<file path="config.mk">
export PLATFORM = asap7
export DESIGN_NAME = pc_sequencer
export DESIGN_NICKNAME = d
export VERILOG_FILES = /design/src/rtl/pc_sequencer.sv
export SDC_FILE = /design/constraint.sdc
export NUM_CORES = 1
export LEC_CHECK = 0
export ABC_AREA = 1
export BUFFER_PORTS_ARGS = -buffer_cell BUFx2_ASAP7_75t_R
export CAP_MARGIN = 5
export CORE_AREA = 1.2 1.2 13.5 13.7
export CORNER = BC
export CTS_CLUSTER_SIZE = 12
export DETAILED_ROUTE_END_ITERATION = 10
export DIE_AREA = 0 0 14.7 14.9
export GPL_TIMING_DRIVEN = 0
export PLACE_DENSITY = 0.92
export SLEW_MARGIN = 15
export SYNTH_ARGS = -nofsm -noshare
export SYNTH_HDL_FRONTEND = slang
export SYNTH_SLANG_ARGS = --single-unit
</file>
<file path="constraint.sdc">
# times in ps, capacitances in fF
create_clock -name clk -period 270 [get_ports clk]
set_clock_uncertainty 15 [all_clocks]
set_input_delay 54 -clock clk [delete_from_list [all_inputs] [get_ports clk]]
set_output_delay 54 -clock clk [all_outputs]
set_load 0.5 [all_outputs]
</file>
<file path="src/rtl/pc_sequencer.sv">
// Fetch-PC generator: selects exception, branch, jump, deferred-redirect or sequential next PC,
// defers redirects that arrive during a stall, and rejects misaligned targets to the exception vector.
module pc_sequencer #(
  parameter int              XLEN         = 32,
  parameter logic [XLEN-1:0] RESET_VECTOR = 32'h0,
  parameter logic [XLEN-1:0] EXC_VECTOR   = 32'h80,
  parameter int              PC_STEP      = 4,
  parameter int              ALIGN_BITS   = 2
) (
  input  logic            clk,
  input  logic            reset,
  input  logic            stall,
  input  logic            exc_en,
  input  logic            branch_taken,
  input  logic [XLEN-1:0] branch_target,
  input  logic            jump_en,
  input  logic [XLEN-1:0] jump_target,
  output logic [XLEN-1:0] pc,
  output logic            pc_valid,
  output logic            flush,
  output logic            misalign_err,
  output logic            redirect_pending
);

  typedef enum logic [1:0] {
    BOOT = 2'd0,
    RUN  = 2'd1,
    HOLD = 2'd2
  } state_t;

  // Built as a mask so ALIGN_BITS = 0 (no alignment requirement) stays legal.
  localparam logic [XLEN-1:0] ALIGN_MASK = (XLEN'(1) << ALIGN_BITS) - XLEN'(1);
  localparam logic [XLEN-1:0] STEP       = XLEN'(PC_STEP);

  state_t          state_q, state_d;
  logic [XLEN-1:0] pc_q, pc_d;
  logic [XLEN-1:0] pend_q, pend_d;
  logic            pend_br_q, pend_br_d;
  logic            flush_q, flush_d;
  logic            mis_q, mis_d;

  logic            apply;
  logic [XLEN-1:0] target;

  always_comb begin
    // NOTE: every combinational output gets a default first so no path can infer a latch.
    state_d   = state_q;
    pc_d      = pc_q;
    pend_d    = pend_q;
    pend_br_d = pend_br_q;
    flush_d   = 1'b0;
    mis_d     = 1'b0;
    apply     = 1'b0;
    target    = pend_q;

    if (exc_en) begin
      pc_d      = EXC_VECTOR;
      flush_d   = 1'b1;
      state_d   = RUN;
      pend_d    = '0;
      pend_br_d = 1'b0;
    end else begin
      unique case (state_q)
        BOOT: state_d = RUN;

        RUN: begin
          if (stall) begin
            if (branch_taken) begin
              pend_d    = branch_target;
              pend_br_d = 1'b1;
              state_d   = HOLD;
            end else if (jump_en) begin
              pend_d    = jump_target;
              pend_br_d = 1'b0;
              state_d   = HOLD;
            end
          end else if (branch_taken) begin
            apply  = 1'b1;
            target = branch_target;
          end else if (jump_en) begin
            apply  = 1'b1;
            target = jump_target;
          end else begin
            pc_d = pc_q + STEP;
          end
        end

        HOLD: begin
          if (stall) begin
            // A jump never displaces a deferred branch; a branch displaces anything.
            if (branch_taken) begin
              pend_d    = branch_target;
              pend_br_d = 1'b1;
            end else if (jump_en && !pend_br_q) begin
              pend_d = jump_target;
            end
          end else begin
            apply     = 1'b1;
            target    = branch_taken ? branch_target :
                        jump_en      ? jump_target   : pend_q;
            state_d   = RUN;
            pend_br_d = 1'b0;
          end
        end

        default: state_d = BOOT;
      endcase
    end

    if (apply) begin
      flush_d = 1'b1;
      if ((target & ALIGN_MASK) != '0) begin
        pc_d  = EXC_VECTOR;
        mis_d = 1'b1;
      end else begin
        pc_d = target;
      end
    end
  end

  // NOTE: sequential state uses non-blocking assignments so every register samples pre-edge values.
  always_ff @(posedge clk or posedge reset) begin
    if (reset) begin
      state_q   <= BOOT;
      pc_q      <= RESET_VECTOR;
      // NOTE: the pending target is reset too, so a discarded redirect can never leak out after reset.
      pend_q    <= '0;
      pend_br_q <= 1'b0;
      flush_q   <= 1'b0;
      mis_q     <= 1'b0;
    end else begin
      state_q   <= state_d;
      pc_q      <= pc_d;
      pend_q    <= pend_d;
      pend_br_q <= pend_br_d;
      flush_q   <= flush_d;
      mis_q     <= mis_d;
    end
  end

  assign pc               = pc_q;
  assign pc_valid         = (state_q != BOOT);
  assign flush            = flush_q;
  assign misalign_err     = mis_q;
  assign redirect_pending = (state_q == HOLD);

endmodule

</file>
After elaboration in Yosys (flattened, before gate mapping)
Index checks and enable logic that the tools add are counted.

Add/subtract/negate cells: 1. Equal/unequal tests: 11. Multiplexer cells: 41. Reduce and logical (&&, ||, !) cells: 12.

Operators by type and width (count): $mux 32 (17); $pmux 32 s2 (1); $add 32x3->32 const B (1); $reduce_bool 32->1 (1); $mux 1 (15); $reduce_and 4->1 (3); $mux 2 (5); $ne 3x3->1 const B (3); $ne 4x4->1 const B (2); $ne 3x2->1 const B (2); $pmux 2 s3 (1); $reduce_bool 3->1 (2); $ne 4x3->1 const B (1); $pmux 1 s2 (2); $ne 3x1->1 const B (1); $reduce_and 3->1 (1); $eq 2x1->1 const B (1); $eq 2x2->1 const B (1); $logic_not 2->1 (1); $reduce_bool 2->1 (1); $reduce_or 2->1 (1); $logic_and 1x1->1 (1); $logic_not 1->1 (1).

Register bits: 69. Bits of input ports: 70. Output and inout bits: 36. Word-level logic and storage cells: 71.

Depth between registers and ports, before layout
Gate-level depths: netlist (run 1).

Depth after elaboration: 8. Gate-level depth with buffers: 10. Mapped depth without buffers: 9.

Worst setup path before layout (run 1)
No wires, ideal clock.

Path kind: reg2reg. Start point: register state_q[1]. End point: register pc_q[12], in the netlist pc[12]. Library setup time: 15.0 ps. Arrival: 201.3 ps. Required time: 240.0 ps. Path slack: 38.7 ps. Cell stages (with the launch flop): 10. Buffers on the path: 2. Period minus slack after synthesis: 231.3 ps. Cell sequence: DFFASRHQNx1 > INVx4 > BUFx6f > NOR2x2 > OAI21x1 > OAI21x1 > NOR2x2 > BUFx4f > AOI21x1 > AOI21x1.

Longest elaborated chain between the ends: 7. Elaborated cells on any way between the ends: 15. Classes of those cells: 5 x eq/ne; 6 x mux; 4 x reduce/logical.

Ends and longest elaborated chain: start, declared (line 35) `state_t state_q, state_d;`; start signal, assigned (line 132) `state_q <= state_d;`; $eq 2x2->1 / $eq 2x1->1 (equally long branches) (line 63) `unique case (state_q)`; $reduce_or 2->1 (no source line); $mux 32; $mux 32 (line 56) `if (exc_en) begin`; $reduce_bool 32->1 (line 112) `if ((target & ALIGN_MASK) != '0) begin`; $mux 32 (line 112); $mux 32 (line 110) `if (apply) begin`; end signal, assigned (line 133) `pc_q <= pc_d;`; end, declared (line 36) `logic [XLEN-1:0] pc_q, pc_d;`.

Parallel ways exist; a longest one is shown, timed or not. A chain may end at the register's enable or synchronous reset.

Worst setup path after layout (run 1)
Start point: register state_q[0]. End point: register pc_q[25], in the netlist pc[25].

The elaborated chain is that of the path after synthesis.

==> results of run 1 <==
==> per-layer routing <==
layer / GRT usage / up-vias
M1: - / 2674
M2: 0.266 / 3805
M3: 0.239 / 642
M4: 0.0366 / 74
M5: 0.0391 / 0
M6: 0 / 0
M7: 0 / -
==> layout by cell type (no fill, tap or decap), types with 3 or more instances in the layout <==
master / instances
INVx2_ASAP7_75t_R: 3
BUFx6f_ASAP7_75t_R: 4
NOR2x1_ASAP7_75t_R: 111
OA21x2_ASAP7_75t_R: 39
NOR3x1_ASAP7_75t_R: 3
AO32x1_ASAP7_75t_R: 27
INVx3_ASAP7_75t_R: 3
OAI21x1_ASAP7_75t_R: 16
NOR2x2_ASAP7_75t_R: 5
BUFx3_ASAP7_75t_R: 8
AOI21x1_ASAP7_75t_R: 88
TIEHIx1_ASAP7_75t_R: 67
NAND3x1_ASAP7_75t_R: 4
XOR2x2_ASAP7_75t_R: 5
OAI22x1_ASAP7_75t_R: 32
NAND2x2_ASAP7_75t_R: 12
AO21x1_ASAP7_75t_R: 49
NAND2x1_ASAP7_75t_R: 96
BUFx4_ASAP7_75t_R: 9
DFFASRHQNx1_ASAP7_75t_R: 67
INVx1_ASAP7_75t_R: 81
BUFx2_ASAP7_75t_R: 136
AND2x2_ASAP7_75t_R: 11
AOI22x1_ASAP7_75t_R: 6
AND3x1_ASAP7_75t_R: 4
==> power groups by stage <==
stage          clock network (mW)  logic, mW  registers [mW]
6_report                    0.278      0.563           0.442
5_1_grt                     0.289      0.588           0.446
4_1_cts                     0.277      0.561           0.442
3_5_place_dp                    0      0.559           0.449
3_3_place_gp                    0      0.548           0.449
2_1_floorplan                   0      0.449           0.444
==> area by class of cell <==
class	count	share of cell area
Tie cell	69	0.0293
Inverter	87	0.0384
Clock inverter	1	0.000708
Multi-Input combinational cell	513	0.524
Tap cell	90	0.0255
Buffer	45	0.0404
Sequential cell	67	0.247
Timing Repair Buffer	105	0.0792
Clock buffer	15	0.0157
==> metrics by stage <==
stage | power (mW) | hold slack [ps] | setup slack, ps | std cells
5_1_grt | 1.32 | 7.28 | 3.08 | 992
6_report | 1.28 | 8.51 | 8.92 | 992
3_3_place_gp | 0.997 | 22.9 | 4.84 | 973
3_5_place_dp | 1.01 | 23.8 | 2.64 | 975
2_1_floorplan | 0.892 | 21.7 | 38.7 | 781
4_1_cts | 1.28 | 7.78 | 14.8 | 992
==> flip-flops by register name (all words and copies together) (netlist names) <==
name,cells
pc,30
state_q,2
misalign_err,1
flush,1
pend_br_q,1
pend_q,32
==> worst reg2reg max path: stages (launching register included) <==
cell and delay, ps:
DFFASRHQNx1_ASAP7_75t_R 65, INVx3_ASAP7_75t_R 18, NAND2x2_ASAP7_75t_R 15, NOR3x2_ASAP7_75t_R 26, INVx2_ASAP7_75t_R 26, NAND2x2_ASAP7_75t_R 25
BUFx3_ASAP7_75t_R 30, NOR2x1_ASAP7_75t_R 15, AOI21x1_ASAP7_75t_R 11
==> how the worst max path moves through the flow <==
stage                           start                 end  slack, ps  depth (start not counted)
6_report       state_q[0]$_DFFE_PP0P_  pc[25]$_DFFE_PP0P_          9                          8
5_1_grt        state_q[0]$_DFFE_PP0P_  pc[29]$_DFFE_PP0P_          3                          8
4_1_cts        state_q[0]$_DFFE_PP0P_  pc[25]$_DFFE_PP0P_         15                          8
3_5_place_dp                  jump_en  pc[25]$_DFFE_PP0P_          3                          9
3_3_place_gp                  jump_en  pc[25]$_DFFE_PP0P_          5                          9
2_1_floorplan  state_q[1]$_DFFE_PP0P_  pc[12]$_DFFE_PP0P_         39                          9
==> logic make-up after synthesis <==
| logic type | count (synthesis) | synth area share |
|---|---|---|
| compound gates | 260 | 0.339 |
| xor+xnor | 6 | 0.0110 |
| buf+inv | 132 | 0.0925 |
| flops | 67 | 0.290 |
| other cells | 2 | 0.00100 |
| simple gates | 247 | 0.266 |
==> run summary, run 1 <==
Ranking of synthesized cells by instance count: 111 x NOR2x1_ASAP7_75t_R, 96 x NAND2x1_ASAP7_75t_R, 88 x AOI21x1_ASAP7_75t_R, 82 x INVx1_ASAP7_75t_R, 67 x DFFASRHQNx1_ASAP7_75t_R
Share of Yosys cell area claimed by the top area cell type: 0.290
Path type of the worst setup path: flop to flop
Hold Path Origin: exc_en
Cell area after technology mapping: 87.5 um2
Number of cells produced by synthesis: 714
Top area cells in the synthesized netlist: DFFASRHQNx1_ASAP7_75t_R 29%, AOI21x1_ASAP7_75t_R 12%, NOR2x1_ASAP7_75t_R 11%
Number of top-level pins: 106
Setup repair after global routing missed its margin: no
TritonCTS clock tree: done
Die Ht: 14.9 um
Req. time, crit path: 288 ps
Cell area after layout: 103 um2
GR Overflow Total: 0
Vias in the first global route: 6,698
Element type at the critical path start: flop
Total count of max-transition violations in the final report: 0
Resized Gates After CTS: 0
Wirelength, routed: 2100 um
Clock Tree Root: BUFx4_ASAP7_75t_R
First-pass GRT wire length: 3330 um
Core outline area: 149 um2
Prevailing post-synth register cell: DFFASRHQNx1_ASAP7_75t_R
Max Root-Sink Buffers: 2
Total die area: 219 um2
Number of nets with antenna violations after detailed routing: 0
Number of endpoints with negative hold slack in the final report: 0
Leak Pwr: 49.0 nW
Endpoint, Worst Hold: state_q[0]$_DFFE_PP0P_
Top metal layer carrying routed signals: M5
Run status: finished clean
Slowest Stage Delay on Critical Path: 65 ps
Sequential cell area fraction in the yosys report: 0.290
Setup violation total in the final timing report: 0
Worst-case headroom to the max-slew limit: 0.807
Critical path, cell by cell: INVx3 -> NAND2x2 -> NOR3x2 -> INVx2 -> NAND2x2 -> BUFx3 -> NOR2x1 -> AOI21x1
Maximum frequency from static timing analysis: 3830 MHz
DR pass1 iterations: 4
Area delta synth->final: 17.6%
Portion of the clock cycle consumed by the worst path in the final layout: 0.967
GR Util All Layers: 0.119
Drc violations: 0
WL M3: 1030 um
Number of vias per cell after detailed routing: 7.25
Utilization after layout: 0.691
Largest net degree at the start of global routing: 31
Clock transition at the register clock pins on the worst setup and hold paths after CTS: 16 ps
Clock buffer count from CTS: 9
Top-count cell post-synth: NOR2x1_ASAP7_75t_R
H-tree levels: 3
Reg2reg path depth: 8
Final weighted congestion in routability-driven placement: 0.574
Comb power frac: 0.439
Number of cell rows: 45
Gate family responsible for the most delay along the worst path: simple AND/OR/NAND/NOR gates
Sw Share: 0.419
Internal power: 0.745 mW
Width of the die: 14.7 um
Total routed wire length on the M2 layer: 638 um
Power per Cell Area: 12,500 nW/um2
Final antenna diode count: 0
Filler instances: 771
Clock network fraction of design power: 0.217
Count of different cell masters after synthesis: 32
Drt wl/cell: 2.12 um
Maximum fanout encountered on the critical timing path: 10
Syn_area_per_cell: 0.123 um2
Proportion of synthesized flip-flops having asynchronous set or reset: 1.00
Clock sink count: 67
Critical-path cell with the highest stage delay: DFFASRHQNx1_ASAP7_75t_R
Hold Crit Class: primary input to flop
Number of design-rule violations left by the first detailed-router iteration: 121
Most numerous cell on the critical path: NAND2x2_ASAP7_75t_R
Cell depth of the worst min-delay path: 3
Hold-fix buffers, CTS: 1
Setup Total Neg Slack: 0 ps
Worst vdd rail ir drop: 3.76 mV
Switching power summed over all nets: 0.537 mW
Endpoint of the lowest-slack register-to-register path: pc[25]$_DFFE_PP0P_
Buf+Inv Stages, Crit Path: 3
Max-cap violation count: 0
Area of all sequential standard cells: 25.4 um2
Reg-to-reg critical path startpoint: state_q[0]$_DFFE_PP0P_
Transition time at the pin with the least slew margin: 61.9 ps
Starting Density: 0.588
Final Critical Period: 261 ps
Cell Area, Placed: 101 um2
M4 Routed Length: 346 um
Register-to-register setup slack: 9 ps
Yosys warns: 1
Final Net Count: 967
Source-to-sink clock delay at the later pin of the worst-skew pair: 48 ps
Number of vias after detailed routing: 7,195
Dpl hpwl: 1710 um
Kind of end point of the critical path: flop
Cell type with the highest aggregate area in the netlist: DFFASRHQNx1_ASAP7_75t_R
Area used by multi-input combinational logic: 53.9 um2
Relative contribution of sequential cells to total power: 0.344
Register bit total from synthesis: 67
PortBufs: 102
Arrival time at the worst endpoint: 279 ps
Share of post-route cells with drive strength above 1: 0.274
Setup bufs post-CTS: 0
Power figures use the tool's default switching activity.
==> run 2, diff against run 1 <==
--- a/config.mk
+++ b/config.mk
@@ -8,13 +8,13 @@
 export ABC_AREA = 1
 export BUFFER_PORTS_ARGS = -buffer_cell BUFx2_ASAP7_75t_R
 export CAP_MARGIN = 5
-export CORE_AREA = 1.2 1.2 13.5 13.7
+export CORE_AREA = 1.2 1.2 13.1 13.3
 export CORNER = BC
 export CTS_CLUSTER_SIZE = 12
 export DETAILED_ROUTE_END_ITERATION = 10
-export DIE_AREA = 0 0 14.7 14.9
+export DIE_AREA = 0 0 14.3 14.5
 export GPL_TIMING_DRIVEN = 0
-export PLACE_DENSITY = 0.92
+export PLACE_DENSITY = 0.95
 export SLEW_MARGIN = 15
 export SYNTH_ARGS = -nofsm -noshare
 export SYNTH_HDL_FRONTEND = slang
==> constraint.sdc (replaced) <==
# times in ps, capacitances in fF
create_clock -name clk -period 330 [get_ports clk]
set_clock_uncertainty 15 [all_clocks]
set_input_delay 66 -clock clk [delete_from_list [all_inputs] [get_ports clk]]
set_output_delay 66 -clock clk [all_outputs]
set_load 0.5 [all_outputs]
==> run 2 against run 1 <==
Net effect: global-route usage is 0.31 points higher; clock power shrank 24%; first-iteration DRC count increased by 33%; sequential power is 18% lower; die area shrank 5.3%; worst hold slack improved by 12 ps; combinational power down 19%; via count increased by 0.11%; total power is 20% lower; highest routed layer unchanged.
==> run summary, run 2 (same netlist as run 1, synthesis figures left out) <==
Dpl hpwl: 1650 um
Post-Place Cells: 972
GR Overflow Total: 0
Clock buffer count from CTS: 9
PortBufs: 102
Max-cap violation count: 0
Number of nets with antenna violations after detailed routing: 0
H-tree levels: 3
Setup Total Neg Slack: 0 ps
Reg2reg path depth: 8
Kind of end point of the critical path: flop
Reg with most FFs: pend_q
Maximum frequency from static timing analysis: 3870 MHz
Setup repair after global routing missed its margin: no
Number of vias after detailed routing: 7,203
Number of design-rule violations left by the first detailed-router iteration: 161
Final antenna diode count: 0
Max Root-Sink Buffers: 2
Starting Density: 0.623
Endpoint, Worst Hold: state_q[0]$_DFFE_PP0P_
Total count of max-transition violations in the final report: 0
Register-to-register setup slack: 72 ps
Non-filler instance count after layout: 988
Endpoint of the lowest-slack register-to-register path: pc[28]$_DFFE_PP0P_
Worst-case headroom to the max-slew limit: 0.623
Maximum fanout encountered on the critical timing path: 10
Setup bufs post-CTS: 0
Die Ht: 14.5 um
Most frequent standard cell in the layout excluding fill and tap cells: BUFx2_ASAP7_75t_R
Vias in the first global route: 6,668
Cell depth of the worst min-delay path: 3
Area used by multi-input combinational logic: 53.9 um2
Element type at the critical path start: flop
Worst vdd rail ir drop: 2.90 mV
Final Critical Period: 258 ps
M4 Routed Length: 269 um
GR Util All Layers: 0.122
Req. time, crit path: 349 ps
Number of vias per cell after detailed routing: 7.29
Total routed wire length on the M2 layer: 667 um
Final Net Count: 965
Clock Tree Root: BUFx4_ASAP7_75t_R
Path type of the worst setup path: flop to flop
Core outline area: 140 um2
Run status: finished clean
Largest net degree at the start of global routing: 36
Transition time at the pin with the least slew margin: 121 ps
Number of top-level pins: 106
Most used cells in the layout excluding fill and tap cells: 133 x BUFx2_ASAP7_75t_R, 111 x NOR2x1_ASAP7_75t_R, 96 x NAND2x1_ASAP7_75t_R
Share of post-route cells with drive strength above 1: 0.272
TritonCTS clock tree: done
Power per Cell Area: 10,100 nW/um2
Leak Pwr: 48.5 nW
Wirelength, routed: 2050 um
Clock transition at the register clock pins on the worst setup and hold paths after CTS: 16 ps
Hold Crit Class: primary input to flop
Utilization after layout: 0.728
Setup violation total in the final timing report: 0
Portion of the clock cycle consumed by the worst path in the final layout: 0.782
Number of cell rows: 44
Resized Gates After CTS: 0
Clock sink count: 67
DR pass1 iterations: 4
Total die area: 207 um2
Hold Path Origin: exc_en
First-pass GRT wire length: 3270 um
Arrival time at the worst endpoint: 277 ps
Filler instances: 718
Width of the die: 14.3 um
Flip-flop count of the largest register, all copies and words added: 32
Hold-fix buffers, CTS: 0
Reg-to-reg critical path startpoint: state_q[0]$_DFFE_PP0P_
Drc violations: 0
Worst setup path startpoint: state_q[0]$_DFFE_PP0P_
Drt wl/cell: 2.07 um
Area delta synth->final: 16.9%
Final weighted congestion in routability-driven placement: 0.583
Area of all sequential standard cells: 25.4 um2
Source-to-sink clock delay at the later pin of the worst-skew pair: 48 ps
WL M3: 1030 um
Number of endpoints with negative hold slack in the final report: 0
[run 2: cell types whose count changed in the layout (fill, tap and decap cells not counted), sizes merged]
cell  delta
BUF      -5
INV      +3
[run 2: worst max path at each step]
stage	endpoint	slack (ps)	depth (start not counted)
after floorplan	pc[22]$_DFFE_PP0P_	95	8
after detailed placement	pc[28]$_DFFE_PP0P_	51	9
after global routing	pc[28]$_DFFE_PP0P_	63	8
after CTS	pc_valid	71	3
final	pc[28]$_DFFE_PP0P_	72	8
after global placement	pc[25]$_DFFE_PP0P_	51	9
[run 2: worst max-delay path, cell delays in order, from the launching register on]
cell and delay [ps]:
DFFASRHQNx1_ASAP7_75t_R 65, INVx3_ASAP7_75t_R 17, NAND2x2_ASAP7_75t_R 15, NOR3x2_ASAP7_75t_R 25, INVx2_ASAP7_75t_R 23, NAND2x2_ASAP7_75t_R 24
BUFx3_ASAP7_75t_R 29, NOR2x1_ASAP7_75t_R 13, AOI21x1_ASAP7_75t_R 11
[run 2: power by group]
group | switching, mW | total (mW) | leakage, nW | internal, mW
combinational | 0.270 | 0.458 | 39.9 | 0.188
clock | 0.118 | 0.211 | 1.14 | 0.0927
sequential | 0.0575 | 0.361 | 7.45 | 0.304
[run 2: area by class of cell]
cell class / instances / share of cell area
Multi-Input combinational cell: 513 / 0.527
Buffer: 45 / 0.0406
Tie cell: 69 / 0.0295
Timing Repair Buffer: 103 / 0.0758
Clock inverter: 4 / 0.00299
Sequential cell: 67 / 0.248
Clock buffer: 12 / 0.0121
Inverter: 87 / 0.0386
Tap cell: 88 / 0.0251
[run 2: stage by stage]
step	total power, mW	hold slack (ps)	setup slack (ps)	cell area (um2)
2_1_floorplan	0.730	21.7	95.0	90.5
3_3_place_gp	0.815	23.0	51.0	100
3_5_place_dp	0.823	23.3	50.9	101
4_1_cts	1.03	19.2	71.2	102
5_1_grt	1.06	18.8	63.0	102
6_report	1.03	20.8	71.8	102
[run 2: per-layer routing]
metal	track usage	vias to the layer above	part of all wire
M6	0	0	0
M4	0.0263	81	0.13
M5	0.0404	0	0.041
M1	-	2670	-
M7	0	-	0
M3	0.253	625	0.50
M2	0.274	3827	0.33
